### src/rtl/uart_pkg.sv
// rtl/uart_pkg.sv - shared UART types, constants and frame helpers
package uart_pkg;

   // Parity selector encoding; both 00 and 11 mean "no parity bit"
   localparam logic [1:0] PARITY_NONE     = 2'b00;
   localparam logic [1:0] PARITY_EVEN     = 2'b01;
   localparam logic [1:0] PARITY_ODD      = 2'b10;
   localparam logic [1:0] PARITY_NONE_ALT = 2'b11;

   // Divider used before any frame has latched a real one (115200 baud at 50 MHz)
   localparam int unsigned DEFAULT_DIVIDER = 434;

   typedef enum logic [2:0] {
      ST_HOLDOFF,
      ST_IDLE,
      ST_START,
      ST_DATA,
      ST_PARITY,
      ST_STOP1,
      ST_STOP2
   } tx_state_e;

   function automatic logic parity_enabled(input logic [1:0] parity);
      return (parity != PARITY_NONE) && (parity != PARITY_NONE_ALT);
   endfunction

   // Parity bit from the XOR of the transmitted data bits
   function automatic logic parity_bit(input logic data_xor, input logic [1:0] parity);
      logic result;
      case (parity)
         PARITY_EVEN: result = data_xor;
         PARITY_ODD:  result = ~data_xor;
         default:     result = 1'b0;
      endcase
      return result;
   endfunction

   // Bits per frame: start + data + optional parity + one or two stops
   function automatic logic [3:0] frame_bits(input logic [3:0] data_bits,
                                             input logic       parity_en,
                                             input logic       two_stop);
      return 4'd2 + data_bits + {3'b000, parity_en} + {3'b000, two_stop};
   endfunction

endpackage

### src/rtl/uart_tx_fifo.sv
// rtl/uart_tx_fifo.sv - first-word-fall-through write FIFO for the UART transmitter
module uart_tx_fifo #(
   parameter int DATA_WIDTH = 8,
   parameter int DEPTH      = 4
) (
   input  logic                  clock,
   input  logic                  reset,
   input  logic                  push,
   input  logic [DATA_WIDTH-1:0] push_data,
   input  logic                  pop,
   output logic [DATA_WIDTH-1:0] pop_data,
   output logic                  full,
   output logic                  empty
);

   localparam int AW = $clog2(DEPTH);

   logic [DATA_WIDTH-1:0] mem [DEPTH];
   logic [AW-1:0]         wr_ptr;
   logic [AW-1:0]         rd_ptr;
   logic [AW:0]           count;
   logic                  do_push;
   logic                  do_pop;

   // A push into a full FIFO is only legal when a pop frees a slot in the same cycle
   assign do_push  = push & (~full | pop);
   assign do_pop   = pop & ~empty;
   assign pop_data = mem[rd_ptr];
   assign full     = (count == (AW+1)'(DEPTH));
   assign empty    = (count == '0);

   // Pointer and occupancy tracking
   always_ff @(posedge clock) begin
      if (reset) begin
         wr_ptr <= '0;
         rd_ptr <= '0;
         count  <= '0;
      end else begin
         if (do_push) begin
            wr_ptr <= wr_ptr + AW'(1);
         end
         if (do_pop) begin
            rd_ptr <= rd_ptr + AW'(1);
         end
         case ({do_push, do_pop})
            2'b10:   count <= count + (AW+1)'(1);
            2'b01:   count <= count - (AW+1)'(1);
            default: count <= count;
         endcase
      end
   end

   // Storage array; contents are don't-care until written
   always_ff @(posedge clock) begin
      if (do_push) begin
         mem[wr_ptr] <= push_data;
      end
   end

endmodule

### src/rtl/uart_tx_framed.sv
// rtl/uart_tx_framed.sv - framed UART transmitter with write FIFO and runtime frame format
module uart_tx_framed
   import uart_pkg::*;
#(
   parameter int DATA_WIDTH    = 8,
   parameter int FIFO_DEPTH    = 4,
   parameter int DIVIDER_WIDTH = 16
) (
   input  logic                     clock_i,
   input  logic                     reset_i,
   input  logic [DIVIDER_WIDTH-1:0] clock_divider_i,
   input  logic [3:0]               data_bits_i,
   input  logic [1:0]               parity_i,
   input  logic                     stop_bits_i,
   input  logic                     write_i,
   input  logic [DATA_WIDTH-1:0]    data_i,
   output logic                     serial_o,
   output logic                     busy_o,
   output logic                     idle_o,
   output logic                     overflow_o
);

   // Wide enough for (max frame bits) x (max divider + 1)
   localparam int HW = DIVIDER_WIDTH + 5;

   tx_state_e               state;
   tx_state_e               state_d;
   logic                    write_q;
   logic                    write_rise;
   logic                    push;
   logic                    load;
   logic                    fifo_full;
   logic                    fifo_empty;
   logic [DATA_WIDTH-1:0]   fifo_rdata;
   logic [3:0]              bits_eff;
   logic                    par_en_in;
   logic [DATA_WIDTH-1:0]   data_mask;
   logic                    par_calc;
   logic [DIVIDER_WIDTH-1:0] cfg_div;
   logic [DIVIDER_WIDTH-1:0] baud_cnt;
   logic [3:0]              cfg_bits;
   logic [3:0]              bit_idx;
   logic                    cfg_par_en;
   logic                    cfg_two_stop;
   logic [DATA_WIDTH-1:0]   shift_q;
   logic [DATA_WIDTH-1:0]   shift_d;
   logic                    par_q;
   logic                    par_d;
   logic                    serial_q;
   logic                    line_d;
   logic                    overflow_q;
   logic                    hold_init;
   logic [HW-1:0]           hold_cnt;
   logic [HW-1:0]           holdoff_len;
   logic                    bit_done;
   logic                    data_last;

   // Out-of-range data lengths fall back to the full data width
   assign bits_eff  = (data_bits_i < 4'd5 || data_bits_i > 4'(DATA_WIDTH)) ?
                      4'(DATA_WIDTH) : data_bits_i;
   assign par_en_in = parity_enabled(parity_i);
   assign data_mask = ~({DATA_WIDTH{1'b1}} << bits_eff);
   assign par_calc  = parity_bit(^(fifo_rdata & data_mask), parity_i);

   assign holdoff_len = HW'(frame_bits(bits_eff, par_en_in, stop_bits_i)) *
                        (HW'(clock_divider_i) + HW'(1));

   // The edge register resets to 1 so a write held through reset never fires
   assign write_rise = write_i & ~write_q;
   assign push       = write_rise & ~busy_o;

   assign bit_done  = (baud_cnt == '0);
   assign data_last = (bit_idx == cfg_bits - 4'd1);

   assign busy_o     = (state == ST_HOLDOFF) | fifo_full;
   assign idle_o     = (state == ST_IDLE) & fifo_empty;
   assign serial_o   = serial_q;
   assign overflow_o = overflow_q;

   uart_tx_fifo #(
      .DATA_WIDTH (DATA_WIDTH),
      .DEPTH      (FIFO_DEPTH)
   ) u_fifo (
      .clock     (clock_i),
      .reset     (reset_i),
      .push      (push),
      .push_data (data_i),
      .pop       (load),
      .pop_data  (fifo_rdata),
      .full      (fifo_full),
      .empty     (fifo_empty)
   );

   // State register, registered line driver and write edge detector
   always_ff @(posedge clock_i) begin
      if (reset_i) begin
         state      <= ST_HOLDOFF;
         serial_q   <= 1'b1;
         write_q    <= 1'b1;
         overflow_q <= 1'b0;
         shift_q    <= '0;
         par_q      <= 1'b0;
      end else begin
         state      <= state_d;
         serial_q   <= line_d;
         write_q    <= write_i;
         overflow_q <= write_rise & busy_o;
         shift_q    <= shift_d;
         par_q      <= par_d;
      end
   end

   // Bit timing and per-frame configuration latched when a frame loads
   always_ff @(posedge clock_i) begin
      if (reset_i) begin
         baud_cnt     <= '0;
         bit_idx      <= '0;
         cfg_div      <= DIVIDER_WIDTH'(DEFAULT_DIVIDER);
         cfg_bits     <= 4'(DATA_WIDTH);
         cfg_par_en   <= 1'b0;
         cfg_two_stop <= 1'b0;
      end else if (load) begin
         baud_cnt     <= clock_divider_i;
         bit_idx      <= '0;
         cfg_div      <= clock_divider_i;
         cfg_bits     <= bits_eff;
         cfg_par_en   <= par_en_in;
         cfg_two_stop <= stop_bits_i;
      end else if (state inside {ST_START, ST_DATA, ST_PARITY, ST_STOP1, ST_STOP2}) begin
         baud_cnt <= bit_done ? cfg_div : baud_cnt - DIVIDER_WIDTH'(1);
         if (state == ST_DATA && bit_done) begin
            bit_idx <= bit_idx + 4'd1;
         end
      end
   end

   // Hold-off length is taken from the configuration on the first cycle after reset
   always_ff @(posedge clock_i) begin
      if (reset_i) begin
         hold_init <= 1'b1;
         hold_cnt  <= '0;
      end else if (state == ST_HOLDOFF) begin
         if (hold_init) begin
            hold_cnt  <= holdoff_len - HW'(2);
            hold_init <= 1'b0;
         end else if (hold_cnt != '0) begin
            hold_cnt <= hold_cnt - HW'(1);
         end
      end
   end

   // Next-state logic; a finishing stop bit reloads straight into START when data is queued
   always_comb begin
      state_d = state;
      load    = 1'b0;
      case (state)
         ST_HOLDOFF: begin
            if (!hold_init && hold_cnt == '0) begin
               state_d = ST_IDLE;
            end
         end
         ST_IDLE: begin
            if (!fifo_empty) begin
               load    = 1'b1;
               state_d = ST_START;
            end
         end
         ST_START: begin
            if (bit_done) begin
               state_d = ST_DATA;
            end
         end
         ST_DATA: begin
            if (bit_done && data_last) begin
               state_d = cfg_par_en ? ST_PARITY : ST_STOP1;
            end
         end
         ST_PARITY: begin
            if (bit_done) begin
               state_d = ST_STOP1;
            end
         end
         ST_STOP1: begin
            if (bit_done) begin
               if (cfg_two_stop) begin
                  state_d = ST_STOP2;
               end else if (!fifo_empty) begin
                  load    = 1'b1;
                  state_d = ST_START;
               end else begin
                  state_d = ST_IDLE;
               end
            end
         end
         ST_STOP2: begin
            if (bit_done) begin
               if (!fifo_empty) begin
                  load    = 1'b1;
                  state_d = ST_START;
               end else begin
                  state_d = ST_IDLE;
               end
            end
         end
         default: state_d = ST_HOLDOFF;
      endcase
   end

   // Shifter, parity and the line level for the coming cycle
   always_comb begin
      shift_d = shift_q;
      par_d   = par_q;
      line_d  = 1'b1;
      if (load) begin
         shift_d = fifo_rdata;
         par_d   = par_calc;
      end else if (state == ST_DATA && bit_done) begin
         shift_d = shift_q >> 1;
      end
      case (state_d)
         ST_START:  line_d = 1'b0;
         ST_DATA:   line_d = shift_d[0];
         ST_PARITY: line_d = par_d;
         default:   line_d = 1'b1;
      endcase
   end

endmodule
### config.mk
export PLATFORM = ihp-sg13g2
export DESIGN_NAME = uart_tx_framed
export DESIGN_NICKNAME = d
export VERILOG_FILES = /design/src/rtl/uart_pkg.sv /design/src/rtl/uart_tx_fifo.sv /design/src/rtl/uart_tx_framed.sv
export SDC_FILE = /design/constraint.sdc
export NUM_CORES = 1
export LEC_CHECK = 0
export CORE_MARGIN = 20
export CORE_UTILIZATION = 35
export CTS_CLUSTER_SIZE = 5
export DETAILED_ROUTE_END_ITERATION = 10
export DONT_BUFFER_PORTS = 1
export PLACE_DENSITY_LB_ADDON = 0.15
export SLEW_MARGIN = 0
export SYNTH_ARGS = -nofsm -noshare
export SYNTH_HDL_FRONTEND = slang
export SYNTH_HIERARCHICAL = 1
export SYNTH_SLANG_ARGS = --single-unit
export TNS_END_PERCENT = 30
### constraint.sdc
create_clock -name clock_i -period 8 [get_ports clock_i]
set_input_delay 0 -clock clock_i [delete_from_list [all_inputs] [get_ports clock_i]]
set_output_delay 0 -clock clock_i [all_outputs]
set_load 0.01 [all_outputs]
# Word level (Yosys, flattened, before mapping)
# Memories as Yosys holds them, arrays and structs flattened. A register that Yosys moved wholly into a read port is not among the register bits.
# Index checks and enable logic that the tools add are counted.
[classes]
n_addsub = 13
mul = 1
div_mod_pow = 0
n_lt_le_gt_ge = 2
eq_ne = 16
n_shift = 1
mux = 32
bitwise = 15
reduce_logical = 21
[op_table]
columns = ["cell", "count"]
rows = [
  ["$mux 16", 3],
  ["$mux 21", 2],
  ["$mux 3", 8],
  ["$logic_not 21->1", 1],
  ["$mul 4x17->21", 1],
  ["$pmux 3 s7", 1],
  ["$reduce_bool 21->1", 1],
  ["$sub 21x1->21 const B", 1],
  ["$sub 21x2->21 const B", 1],
  ["$add 16x1->17 const B", 1],
  ["$logic_not 16->1", 1],
  ["$mux 8", 2],
  ["$sub 16x1->16 const B", 1],
  ["$eq 3x3->1 const B", 5],
  ["$eq 3x2->1 const B", 4],
  ["$reduce_bool 2->1", 5],
  ["$add 4x1->4", 2],
  ["$and 8x8->8", 1],
  ["$mux 1", 8],
  ["$not 8->8", 1],
  ["$reduce_xor 8->1", 1],
  ["$shl 8x4->8 const A", 1],
  ["$and 1x1->1", 6],
  ["$logic_not 3->1", 2],
  ["26 further kinds", 41],
]
[totals]
regBits = 86
latchBits = 0
ramBits = 32
romBits = 0
in_bits = 34
output_inout_bits = 4
memories = 1
[memory_table]
columns = ["name", "words", "word_bits", "rd", "rd_ports_with_merged_regs", "wr", "line", "source"]
rows = [
  ["u_fifo.mem", 4, 8, 1, 1, 1, "uart_tx_fifo.sv:18", "logic [DATA_WIDTH-1:0] mem [DEPTH];"],
]

# Logic depth before layout (Yosys ltp)
# Gate-level depths: netlist of the first run.
[logic_depth]
depth_word = 11
mapped_depth = 23
mapped_depth_nobuf = 18

# Modules after synthesis
# Netlist of the first run, hierarchy kept.
[by_module_without_submodules]
columns = ["mod", "instances", "cells_each", "area_each_um2", "seq_area_each_um2"]
rows = [
  ["uart_tx_framed", 1, 1498, 17511.0, 3870.1],
  ["uart_tx_fifo", 1, 129, 3356.6, 2008.5],
]

# Least setup slack after synthesis of the first run
# Ideal clock, no wire load.
[synth_path]
kind = "in2reg"
startpoint = "input port clock_divider_i[3]"
endpoint = "register hold_cnt[18]"
setup_ps = 128
t_arrival_ps = 2487
setup_slack_ps = 5385
stages = 22
path_buffers = 4
path_cell_list = "buf_4 and4_1 buf_4 and2_1 buf_2 o21ai_1 a221oi_1 xor2_1 xnor2_1 xnor2_1 xnor2_1 buf_2 mux2_1 a22oi_1 nor3_2 nand2_1 a21oi_2 or2_1 a221oi_1 nand3b_1 xnor2_1 a21oi_1"
[synth_via]
elab_chain_cells = 4
[synth_rtl]
columns = ["element", "line", "source"]
rows = [
  ["start, declared", "uart_tx_framed.sv:11", "input logic [DIVIDER_WIDTH-1:0] clock_divider_i,"],
  ["$add 16x1->17", "uart_tx_framed.sv:66", "(HW'(clock_divider_i) + HW'(1));"],
  ["$mul 4x17->21", "uart_tx_framed.sv:65", "assign holdoff_len = HW'(frame_bits(bits_eff, par_en_in, stop_bits_i)) *"],
  ["$sub 21x2->21", "uart_tx_framed.sv:144", "hold_cnt <= holdoff_len - HW'(2);"],
  ["$mux 21", "uart_tx_framed.sv:143", "if (hold_init) begin"],
  ["end signal, assigned", "uart_tx_framed.sv:144", ""],
  ["end signal, assigned", "uart_tx_framed.sv:147", "hold_cnt <= hold_cnt - HW'(1);"],
  ["end, declared", "uart_tx_framed.sv:53", "logic [HW-1:0] hold_cnt;"],
]
# Every way passes these cells.
# A chain may end at the register's enable or synchronous reset.

# Worst setup path in the final report of the first run
[layout_path]
startpoint = "register hold_cnt[0]"
endpoint = "register hold_cnt[2]"
[layout_via]
elab_chain_cells = 3
elab_cells_between_ends = 6
cone_classes = "add/sub (1); mux (2); reduce/logical (3)"
[layout_rtl]
columns = ["element", "line"]
rows = [
  ["$sub 21x1->21 or $reduce_bool 21->1 (tied branches)", "uart_tx_framed.sv:147, uart_tx_framed.sv:146"],
  ["$mux 21 or $reduce_bool 2->1 (tied branches)", "n/a"],
  ["$mux 21 or $reduce_and 2->1 (tied branches)", "n/a"],
]
# Several ways; a longest one is shown, not always the timed one. The select of a mux whose other input is x is not followed.

==> flow_results.org, run 1 <==
** Status
- The run finished, with violations left.
- Failing checks :: max-fanout violations

** Detailed routing
- Once detail routing completed, the nets flagged for antenna violations numbered 0.
- DRC violation total after the first TritonRoute iteration :: 720
- Sum of routed wire length over all layers :: 48.6 mm
- DR vias :: 11.6k
- For this run, the detailed router's first-pass iteration total came to 5.
- Via density per instance :: 6.55
- After detailed routing, the average wire length per cell comes to 27.4 um.
- After detailed routing, the number of remaining DRC violations is 0.

** CTS
- The root buffer cell chosen for the clock tree is buf_8.
- Clock tree synthesis found a total of 120 sinks.
- The H-tree was split into 5 levels.
- # hold bufs at CTS :: 28
- CTS tree :: done
- Number of buffers inserted during clock tree synthesis :: 49
- Cells resized by post-CTS repair :: 0
- Clock-pin slew was measured on the worst setup and hold paths at 0.03 ns.
- Maximum clock path buffer count :: 3
- The clock reaches the later pin of the worst-skew pair after 0.37 ns.
- In this run the post-CTS setup repair buffer count came out at 0.

** Synth
- Multiplexer share of the synthesized area :: 6.33%
- The number of different library cells used by synthesis comes to 38.
- Synthesized area divided by synthesized cell count :: 12.8 um2
- Area fraction in compound gates after synthesis :: 21.8%
- After synthesis the cells add up to 20900 um2.
- For this run, the leading register cell type out of synthesis is dfrbpq_1.
- The share of the Yosys chip area taken by registers is 28.2%.
- The synthesized netlist devotes 8.56% of its cell area to XOR and XNOR gates.
- Biggest area contributors in the synthesized netlist :: dfrbpq_1 (28%), o21ai_1 (7.9%), xnor2_1 (6.6%)
- After synthesis, the largest family of logic cells by area is simple AND/OR/NAND/NOR gates.
- Area share of and/or/nand/nor cells after synthesis :: 28.1%
- Register bit total from synthesis :: 120
- The biggest area contributor in the post-synthesis netlist is dfrbpq_1.
- Number of warnings printed during yosys synthesis :: 4
- The cell count after synthesis came out at 1627.
- Fraction of post-synthesis cell area in the top cell type by area :: 28.2%

** Global route
- The via count of the first global-routing pass is 11.4k.
- Antenna violations before repair :: 3
- The first global-routing pass estimated 76.2 mm of wire.
- Global routing used 7.76% of the available tracks.
- For this run the aggregate overflow at the end of global routing stands at 0.
- Largest net degree at the start of global routing :: 71

** Timing
- The clock arrives with 0.00840 ns of skew.
- Final Hold Viols :: 0
- In the final timing run, aggregate negative setup slack is 0 ns.
- For the finished layout, the period the worst path requires is 3.36 ns.
- The worst path uses 41.9% of the clock period.
- The number of max-fanout violations in the final report is 1.
- Worst Max-Slew Pin Slew :: 0.767 ns
- Setup repair after global routing left no endpoint under its margin.
- Setup violations remaining at the end of the flow were counted as 0.
- On the final layout, the worst hold slack is 0.0145 ns.
- Number of pins exceeding their max-slew limit in the final report :: 0
- Fmax achieved :: 298 MHz
- Max_slew headroom :: 69.4%

** Power and ir drop
- Total power for the finished layout comes to 2.34 mW.
- Power density normalized to cell area :: 101 nW/um2
- Leakage power figure :: 2270 nW
- VDD sags by at most 0.00320 V.

** Placed design
- Summed over all nets, the half-perimeter wirelength after detailed placement is 36.2 mm.
- At the end of routability-driven placement, the weighted congestion stood at 0.481.
- The number of placed instances, taps included, is 1680.
- In this run the tool buffered the top-level ports with 0 buffer cells.

** Run
- Across the run, the number of max-cap violations was 0.

** Worst setup path
- Along the worst path, the maximum fanout reaches 7.
- R2r setup slk :: 4.64 ns
- STA puts the critical path data required time at 8.24 ns.
- Setup CP Type :: flip-flop to flip-flop
- Data arrives at the worst endpoint at 3.59 ns.
- Worst Setup Start Kind :: flip-flop
- Critical path endpoint category :: flip-flop

** Finish
- Layout cell share with drive strength beyond 1 :: 4.05%
- The filler cells instantiated in the layout total 3769.
- Commonest cells after routing, fill and taps aside :: o21ai_1 (181), nor2_1 (180), nand2_1 (173)
- Compared with the post-synthesis result, the final layout area differs by 11.0%.
- The finished layout holds 1776 standard cells, fillers aside.
- The multi-input combinational cells in the finished layout cover a total of 13500 um2.
- Fraction of the core area covered by cells at the end of the flow :: 39.9%
- Leading cell type in the layout, fill and taps excluded :: o21ai_1
- Antenna diode instance count :: 0
- In the final design database the tool counted 1804 nets.
- Sequential Area :: 5880 um2

** Die
- Initial Util :: 35.9%
- Die Area :: 80800 um2
- Chip Height :: 284 um
- Die X-Extent :: 284 um
- Placeable core region :: 58100 um2
- I/O pin count :: 38
- Tap Cells :: 0
- Total number of placement rows :: 63

** Hold path
- In this run the worst hold path is classified as input pin to flip-flop.
-- critical path, cell delays in order, from the launching register on --
cell,delay [ns]
dfrbpq_1,0.21
nor3_1,0.21
nand2_1,0.18
or4_1,0.24
nor3_1,0.20
nand2b_1,0.17
nor3_1,0.15
nor2b_1,0.23
and2_1,0.15
nand2b_1,0.11
nor4_1,0.24
nand2b_1,0.20
nor2_1,0.24
nor2_1,0.15
buf_1,0.14
buf_1,0.16
o21ai_1,0.09
a21oi_1,0.06
a21oi_1,0.08
nor2_1,0.04
-- metal layers --
layer | vias up | routed length [um] | part of all wire, % | GRT usage (%)
Metal2 | 5374 | 24900 | 51 | 18.8
Metal3 | 267 | 22100 | 46 | 12.8
Metal5 | - | 59 | 0.12 | 0
Metal4 | 8 | 1530 | 3.1 | 0.0374
Metal1 | 5976 | - | - | -
-- registers in the layout, summed over array words and instances, names as in the netlist, named ones only --
name,count
baud_cnt,16
bit_idx,4
cfg_bits,4
cfg_div,16
cfg_par_en,1
cfg_two_stop,1
hold_cnt,21
hold_init,1
overflow_o,1
par_q,1
serial_o,1
shift_q,8
state,3
u_fifo/count,3
u_fifo/mem,32
u_fifo/rd_ptr,2
u_fifo/wr_ptr,2
write_q,1
-- final cells by class --
cell class,instances,area share [%]
Tie cell,120,3.76
Inverter,52,1.22
Sequential cell,120,25.4
Clock buffer,49,6.49
Clock inverter,8,0.188
Multi-Input combinational cell,1316,58.4
Timing Repair Buffer,111,4.57
-- final timing paths --
| path | from | end | cells past startpoint |
|---|---|---|---|
| max | hold_cnt[0]$_SDFFE_PP0P_ | hold_cnt[2]$_SDFFE_PP0P_ | 19 |
| min | clock_divider_i[15] | hold_cnt[19]$_SDFFE_PP0P_ | 5 |
| min reg2reg | hold_cnt[20]$_SDFFE_PP0P_ | hold_cnt[20]$_SDFFE_PP0P_ | 1 |
| max reg2reg | hold_cnt[0]$_SDFFE_PP0P_ | hold_cnt[2]$_SDFFE_PP0P_ | 19 |
-- logic make-up (layout without fill, tap and decap cells) --
family,after synthesis,in the layout
buffers and inverters,189,220
DFF,120,120
other,2,120
xor gates and xnor gates,123,123
and+or+nand+nor,676,676
muxes,64,64
AOI/OAI and AO/OA,453,453
-- cells in the mapped netlist, types with 4 or more instances --
library cell / count
a21o_1: 34
a21oi_1: 151
a21oi_2: 4
a221oi_1: 40
a22oi_1: 42
and2_1: 29
and3_1: 8
and4_1: 7
buf_1: 100
buf_2: 27
buf_4: 4
buf_8: 6
dfrbpq_1: 120
inv_1: 52
mux2_1: 56
mux4_1: 8
nand2_1: 173
nand2b_1: 29
nand3_1: 55
nand3b_1: 11
nand4_1: 27
nor2_1: 180
nor2_2: 4
nor2b_1: 20
nor3_1: 65
nor3_2: 6
nor4_1: 24
nor4_2: 5
o21ai_1: 181
or2_1: 18
or3_1: 8
or4_1: 4
xnor2_1: 95
xor2_1: 28
-- metrics by stage --
stage	setup slack, ns	cell area [um2]
after detailed placement	4.44	21100
after floorplan	5.39	21700
after global placement	4.46	21100
final	4.64	23200
after global routing	4.31	23200
after CTS	4.63	23100
-- power breakdown --
group,internal [mW],switching (mW),total (mW)
logic,0.263,0.356,0.619
registers,0.867,0.0166,0.884
clock network,0.595,0.244,0.841
total,1.72,0.617,2.34
Note: power is estimated with default switching activity, not from simulation.
==> run 2, diff against run 1 <==
Clock period 8 ns to 3.3 ns, I/O delays scaled along.
==> run 2 against run 1 <==
Compared with the run above: the run still ends with max-fanout violations unresolved; maximum frequency rose by 14%; first-iteration DRC count fell by 2.1%; global-route usage rose by 0.092 points; combinational power rose by 150%; clock power rose by 140%; count of clock-buffer cells in the layout did not move; hold slack got worse by 0.0090 ns; power rose by 140%; via count rose by 0.57%; highest routed layer unchanged.
==> flow_results.org, run 2 (synthesis gave the netlist of run 1 again) <==
** Placed design
- Routability-driven placement congestion ratio :: 0.483 (+0.33%)
- PortBufs :: 0 (unchanged)
- The sum of net half-perimeters after detailed placement was 36.8 mm (+1.5%).

** Worst setup path
- Startpoint of the most critical register-to-register path :: hold_cnt[0]$_SDFFE_PP0P_
- Setup CP Type :: flip-flop to flip-flop
- The slack of the worst reg-to-reg path came to 0.37 ns (-4.28 ns).
- The signal arrival time at the worst endpoint was 3.17 ns (-0.42 ns).
- CP cell instances :: nor3_1 -> nand2_1 -> or4_1 -> nor3_1 -> nand2b_1 -> nor3_1 -> nor2b_1 -> and2_1 -> nand2b_1 -> nor4_1 -> nand2b_1 -> nor2_1 -> nor2_1 -> buf_2 -> o21ai_1 -> a21oi_1 -> a21oi_1 -> nor2_1
- The biggest fanout along the worst timing path came to 6 (-1).
- Among all stages on the critical path, the largest delay is contributed by or4_1.
- Endpoint of the worst-slack reg-to-reg timing path :: hold_cnt[2]$_SDFFE_PP0P_
- Dominant delay contributor by cell family on the critical path :: simple AND/OR/NAND/NOR gates
- The maximum single-stage delay on the critical path came to 0.23 ns (about the same).
- STA classifies the critical path endpoint as a flip-flop.
- Worst R2R Path Depth :: 18 (-1)
- The data required time of the worst path is 3.54 ns (-4.70 ns).
- Buf+Inv Stages, Crit Path :: 1 (-1)
- Worst Setup Start Kind :: flip-flop

** Global route
- GR Layer Usage Metal4 :: 0% (-0.037 points)
- The overall track demand over capacity in global routing was 7.86% (+0.092 points).
- Antenna violations before repair :: 1 (-2)
- The first-pass GRT wire length was 76.3 mm (+0.24%).
- The total congestion overflow was 0 (unchanged).
- The routing usage on Metal2 came to 18.9% (+0.059 points).
- The maximum number of pins on one net before global-route repair was 71 (unchanged).
- The via count of the first global-routing pass is 11.7k (+2.5%).
- Most used routing layer in global routing :: Metal2
- Metal3 capacity usage during global routing :: 13.1% (+0.31 points)

** CTS
- The number of sinks on the clock net is 120 (unchanged).
- Number of buffers inserted during clock tree synthesis :: 49 (unchanged)
- Clock input transition at the sequential cells of the worst setup and hold paths :: 0.03 ns (about the same)
- The number of post-CTS setup repair buffers is 0 (unchanged).
- CTS tree :: done
- The maximum number of buffers from clock root to sink is 3 (unchanged).
- Clock latency reported for the late side of the worst-skew pair :: 0.36 ns (about the same)
- The CTS H-tree depth is 5 (unchanged).
- Cell at the root of the clock tree :: buf_8

** Status
- The final reports fail on max-fanout violations.
- The flow ran to the end, but the final reports show violations.

** Die
- Die Area :: 80800 um2 (unchanged)
- The count of inserted tapcells is 0 (unchanged).
- The placement row count came to 63 (unchanged).
- The starting density of the core came to 35.9% (unchanged).
- Chip Height :: 284 um (unchanged)
- Die X-Extent :: 284 um (unchanged)
- The area of the core region is 58100 um2 (unchanged).
- I/O pin count :: 38 (unchanged)

** Finish
- Number of nets in the finished design :: 1844 (+2.2%)
- Largest register FFs :: 32 (unchanged)
- Syn-to-layout area delta :: 12.6%
- Layout cell share with drive strength beyond 1 :: 4.90% (+0.85 points)
- Leading cell type in the layout, fill and taps excluded :: o21ai_1
- Commonest cells after routing, fill and taps aside :: o21ai_1 (181), nor2_1 (180), nand2_1 (173)
- Antenna diode instance count :: 0 (unchanged)
- Leading registers by flop count :: u_fifo/mem x32, hold_cnt x21
- More flip-flops sit in one register than any other, and that register is u_fifo/mem.

** Detailed routing
- DRC violation total after the first TritonRoute iteration :: 705 (-2.1%)
- Final routed DRC violation total :: 0 (unchanged)
- Post-route Metal2 wirelength :: 25.0 mm (+0.25%)
- Sum of routed wire length over all layers :: 49.4 mm (+1.5%)
- DR vias :: 11.7k (+0.57%)
- Metal3 layer wire length in the routed design :: 22.8 mm (+2.7%)
- The routed length per instance is 27.2 um (-0.75%).
- The routed via count divided by cell count came to 6.44 (-1.6%).
- The number of optimization iterations in the first detailed-route pass is 5 (unchanged).
- Detail Route Metal4 WL :: 1.61 mm (+5.0%)
- The number of antenna-violating nets in the routed design is 0 (unchanged).

** Timing
- Post-Route Skew :: 0.00814 ns (-0.000259 ns)
- The tightest hold margin is 0.00550 ns (-0.00900 ns).
- Worst Max-Slew Pin Slew :: 0.574 ns (-0.193 ns)
- The final worst-path cycle share is 88.8% (+47 points).
- The number of max-slew violations in the final report came to 0 (unchanged).
- Setup repair after global routing left no endpoint under its margin.
- Fmax achieved :: 341 MHz (+14%)
- The hold violation total from the final report was 0 (unchanged).
- The final critical-path required period came to 2.93 ns (-0.423 ns).
- Final-report setup violation count :: 0 (unchanged)
- The post-route setup TNS is 0 ns (unchanged).
- The number of max-fanout violations in the final report came to 1 (unchanged).
- The max-slew headroom at the worst pin came to 77.1% (+7.7 points).

** Power and ir drop
- The leakage power was 2240 nW (-1.3%).
- The total power per unit cell area was 243 nW/um2 (+140%).
- The maximum VDD drop is 0.00720 V (+130%).

** Hold path
- The worst hold path cell count was 5 (unchanged).
- Startpoint of the most critical hold path :: clock_divider_i[15]
- Worst hold-check path type :: input pin to flip-flop
- The worst hold path terminates at hold_cnt[19]$_SDFFE_PP0P_.

** Run
- The max-cap violation count is 0 (unchanged).
run 2: changes by cell type in the layout (fill, tap and decap cells not counted):
cell / previous run / this run
buf_2: 0 / 14
buf_8: 33 / 34
buf_4: 0 / 2
buf_1: 83 / 107
dlygate4sd3_1: 28 / 27
run 2: area by class of cell:
class / instances / area [um2]
clock buffer: 49 / 1500
clock inverter: 8 / 43.5
fill: 3792 / 34600
inverter: 52 / 283
multi-input combinational: 1316 / 13500
sequential: 120 / 5880
tie: 120 / 871
timing repair buffer: 151 / 1400
run 2: how the worst max path moves through the flow:
stage / from / end / slack (ns) / depth (start not counted)
floorplan: clock_divider_i[3] / hold_cnt[18]$_SDFFE_PP0P_ / 0.69 / 22
global placement: data_bits_i[1] / hold_cnt[17]$_SDFFE_PP0P_ / 0.14 / 19
detailed placement: data_bits_i[2] / hold_cnt[17]$_SDFFE_PP0P_ / 0.05 / 19
CTS: hold_cnt[0]$_SDFFE_PP0P_ / hold_cnt[2]$_SDFFE_PP0P_ / 0.31 / 18
global route: hold_cnt[0]$_SDFFE_PP0P_ / hold_cnt[7]$_SDFFE_PP0P_ / 0.004 / 17
finish: hold_cnt[0]$_SDFFE_PP0P_ / hold_cnt[2]$_SDFFE_PP0P_ / 0.37 / 18
run 2: what timing repair did:
item	CTS	global route
endpoints found under the hold margin	108	0
hold buffers	27	0
gates resized for setup	0	0
setup endpoints to repair	0	0
run 2: per-stage QoR:
| stage | cell area, um2 | power, mW | worst slack (ns) | utilization, % | instances |
|---|---|---|---|---|---|
| 6_report | 23500 | 5.70 | 0.368 | 40.5 | 1816 |
| 5_1_grt | 23500 | 6.01 | 0.00382 | 40.5 | 1816 |
| 2_1_floorplan | 21700 | 3.40 | 0.685 | - | 1745 |
| 4_1_cts | 23400 | 5.74 | 0.312 | 40.3 | 1804 |
| 3_3_place_gp | 21400 | 3.64 | 0.141 | 36.9 | 1720 |
| 3_5_place_dp | 21400 | 3.64 | 0.0525 | 36.9 | 1720 |
run 2: power breakdown:
group	internal, mW	total (mW)	switching (mW)
Clock	1.44	2.03	0.588
Sequential	2.10	2.14	0.0413
Combinational	0.655	1.53	0.876
run 2: tightest hold or removal path, stage by stage:
cell and delay [ns]:
a21oi_1 0.05, o21ai_1 0.13, nor2_1 0.04, o21ai_1 0.05
a21oi_1 0.05
run 2: per-layer routing:
layer   vias to the layer above  part of all wire, %
Metal1                     6060                    -
Metal2                     5353                   51
Metal3                      274                   46
Metal4                        4                  3.3
Metal5                        -                0.067
==> run 3, diff against run 2 <==
Settings changed: PLACE_DENSITY_LB_ADDON 0.15 to unset.
==> run 3 against run 2 <==
Compared with the run above: the run still ends with max-fanout violations unresolved; maximum frequency down 0.95%; clock skew up 0.0087 ns; sequential share of layout area about the same; wire length down 3.5%; global-route usage down 0.25 points; utilization about the same; largest power group unchanged.
==> flow_results.org, run 3 (synthesis gave the netlist of run 1 again) <==
** CTS
- The number of post-CTS setup repair buffers was 0 (unchanged).
- The clock latency on the worst-skew pair is 0.37 ns (about the same).
- The number of buffers created by CTS came to 49 (unchanged).
- CTS placed an instance of buf_8 at the clock tree root.
- The CTS H-tree depth was 5 (unchanged).
- The number of sinks on the clock net was 120 (unchanged).
- TritonCTS built the clock tree.
- The clock transition at the register clock pins on the worst setup and hold paths after CTS came to 0.02 ns (about the same).
- Maximum clock path buffer count :: 3 (unchanged)

** Global route
- The first-pass GRT wire length came to 75.1 mm (-1.6%).
- The via count of the first global-routing pass is 11.7k (+0.0086%).
- The maximum number of pins on one net before global-route repair was 71 (unchanged).
- Antenna violations before repair :: 0 (-1)
- The total congestion overflow came to 0 (unchanged).
- The overall track demand over capacity in global routing is 7.60% (-0.25 points).

** Finish
- Syn-to-layout area delta :: 12.5% (about the same)
- Number of nets in the finished design :: 1843 (-0.054%)
- The top cell types in the final layout, fill and taps aside, are o21ai_1 (181), nor2_1 (179), nand2_1 (173).
- Non-filler instance count after layout :: 1815 (-0.055%)
- The flip-flop count of the largest register, all copies and words added came to 32 (unchanged).
- Antenna diode instance count :: 0 (unchanged)
- Ranked by flip-flop count, first place goes to u_fifo/mem.
- Leading registers by flop count :: u_fifo/mem x32, hold_cnt x21
- Leading cell type in the layout, fill and taps excluded :: o21ai_1
- Layout cell share with drive strength beyond 1 :: 4.35% (-0.55 points)

** Die
- The die area was 80800 um2 (unchanged).
- The die span in x was 284 um (unchanged).
- Placeable core region :: 58100 um2 (unchanged)
- The count of inserted tapcells was 0 (unchanged).
- Chip Height :: 284 um (unchanged)
- Total number of placement rows :: 63 (unchanged)
- The starting density of the core came to 35.9% (unchanged).
- I/O pin count :: 38 (unchanged)

** Placed design
- The final estimated routing congestion in global placement is 0.481 (-0.35%).
- Inst Count DP :: 1718 (-0.12%)
- The number of I/O port buffers was 0 (unchanged).
- Pre-CTS worst setup slack :: 0.150 ns (+0.0979 ns)
- The sum of net half-perimeters after detailed placement is 35.6 mm (-3.1%).

** Worst setup path
- STA classifies the critical path startpoint as a flip-flop.
- The biggest fanout along the worst timing path was 8 (+2).
- The slack of the worst reg-to-reg path was 0.34 ns (-0.03 ns).
- Startpoint of the most critical register-to-register path :: hold_cnt[0]$_SDFFE_PP0P_
- Arrival time of data at the critical path endpoint :: 3.20 ns (+0.03 ns)
- Setup CP Type :: flip-flop to flip-flop
- Worst R2R Path Depth :: 16 (-2)
- WP data required :: 3.54 ns (about the same)
- Critical path endpoint category :: flip-flop
- In this run the critical register-to-register path is captured at hold_cnt[4]$_SDFFE_PP0P_.

** Hold path
- The worst hold path cell count is 5 (unchanged).
- Capture endpoint of the worst hold path :: hold_cnt[1]$_SDFFE_PP0P_
- Worst hold-check path type :: input pin to flip-flop
- Startpoint of the most critical hold path :: clock_divider_i[1]

** Timing
- Final cycle utilization of the critical path :: 89.7% (+0.85 points)
- The total setup violations reported at the end of the flow was 0 (unchanged).
- Fmax achieved :: 338 MHz (-0.95%)
- Max-fanout violation count :: 1 (unchanged)
- The maximum clock skew at final layout was 0.0169 ns (+0.00871 ns).
- The worst-margin pin slew was 0.570 ns (-0.00392 ns).
- Unrepaired setup endpoints after global routing :: false
- The post-route setup TNS is 0 ns (unchanged).
- The hold violation total from the final report came to 0 (unchanged).
- Min cycle time layout :: 2.96 ns (+0.0282 ns)
- Number of pins exceeding their max-slew limit in the final report :: 0 (unchanged)
- Max_slew headroom :: 77.3% (+0.16 points)
- The tightest hold margin came to 0.0165 ns (+0.0110 ns).
- Final Worst Setup Slack :: 0.340 ns (-0.0282 ns)

** Power and ir drop
- Overall power :: 5.70 mW (-0.14%)
- Leakage power figure :: 2260 nW (+0.82%)
- The sequential fraction of design power was 37.6% (about the same).
- The total power per unit cell area was 243 nW/um2 (about the same).
- The maximum VDD drop was 0.00783 V (+8.8%).
- The reported net switching power was 1.50 mW (-0.19%).
- The part of the power in the clock network was 35.8% (+0.2 points).
- The proportion of total power due to net switching was 26.4% (about the same).
- Combinational Power Share :: 26.6% (-0.2 points)
- Total internal power :: 4.19 mW (-0.12%)

** Status
- Failing checks :: max-fanout violations
- Status :: finished, violations left

** Detailed routing
- Pre-antenna DRT Iters :: 4 (-1)
- The number of antenna-violating nets in the routed design is 0 (unchanged).
- Via density per instance :: 6.56 (+1.9%)
- DR vias :: 11.9k (+1.8%)
- The total length of routed wires came to 47.6 mm (-3.5%).
- Final routed DRC violation total :: 0 (unchanged)
- The number of DRC markers in iteration 0 came to 758 (+7.5%).
- The routed length per instance is 26.2 um (-3.4%).

** Run
- Max-cap violation count :: 0 (unchanged)
-- run 3: power by group through the flow --
stage	clock [mW]	sequential (mW)	combinational, mW
6_report	2.04	2.14	1.52
5_1_grt	2.14	2.15	1.70
4_1_cts	2.06	2.14	1.50
3_5_place_dp	0	2.16	1.46
3_3_place_gp	0	2.15	1.44
2_1_floorplan	0	2.14	1.26
-- run 3: worst max-delay path by stage --
stage / slack, ns / cells past startpoint / startpoint / to
after global placement: 0.18 / 22 / data_bits_i[2] / hold_cnt[18]$_SDFFE_PP0P_
after floorplan: 0.69 / 22 / clock_divider_i[3] / hold_cnt[18]$_SDFFE_PP0P_
final: 0.34 / 16 / hold_cnt[0]$_SDFFE_PP0P_ / hold_cnt[4]$_SDFFE_PP0P_
after CTS: 0.19 / 18 / hold_cnt[0]$_SDFFE_PP0P_ / hold_cnt[2]$_SDFFE_PP0P_
after detailed placement: 0.15 / 22 / data_bits_i[2] / hold_cnt[18]$_SDFFE_PP0P_
after global routing: 0.03 / 16 / hold_cnt[0]$_SDFFE_PP0P_ / hold_cnt[4]$_SDFFE_PP0P_
-- run 3: final cells by class --
type                    instances  area, um2
fillers                      3727      34600
multi-input cells            1316      13500
flip-flops and latches        120       5880
clock buffers                  49       1500
repair buffers                150       1360
tie cells                     120        871
inverters                      52        283
clock inverters                 8       43.5
-- run 3: critical path: stages, from the launching register on --
cell      delay, ns
dfrbpq_1       0.21
nor3_1         0.21
nand2_1        0.18
or4_1          0.24
nor3_1         0.18
nand2b_1       0.15
nor3_1         0.15
nor2b_1        0.21
and2_1         0.14
nand2b_1       0.14
nor4_2         0.17
nand2b_1       0.18
o21ai_1        0.20
buf_1          0.21
a21o_1         0.12
a22oi_1        0.07
nor2_1         0.07
-- run 3: per-layer routing --
layer   routed length, um  share of wire, %  up-vias  track usage [%]
Metal3              21300                45      364             12.3
Metal5                 50              0.10        -                0
Metal4               1790               3.8        6           0.0747
Metal1                  -                 -     6052                -
Metal2              24500                52     5481             18.7
-- run 3: per-stage QoR --
stage	instance area [um2]	utilization, %
6_report	23500	40.4
5_1_grt	23500	40.4
4_1_cts	23400	40.2
3_5_place_dp	21400	36.8
3_3_place_gp	21400	36.8
2_1_floorplan	21700	-
-- run 3: timing repair --
action                                  4_1_cts  5_1_grt
hold buffers                                 27        0
hold endpoints to repair                    110        0
endpoints found under the setup margin        0       16
gates resized for setup                       0        2
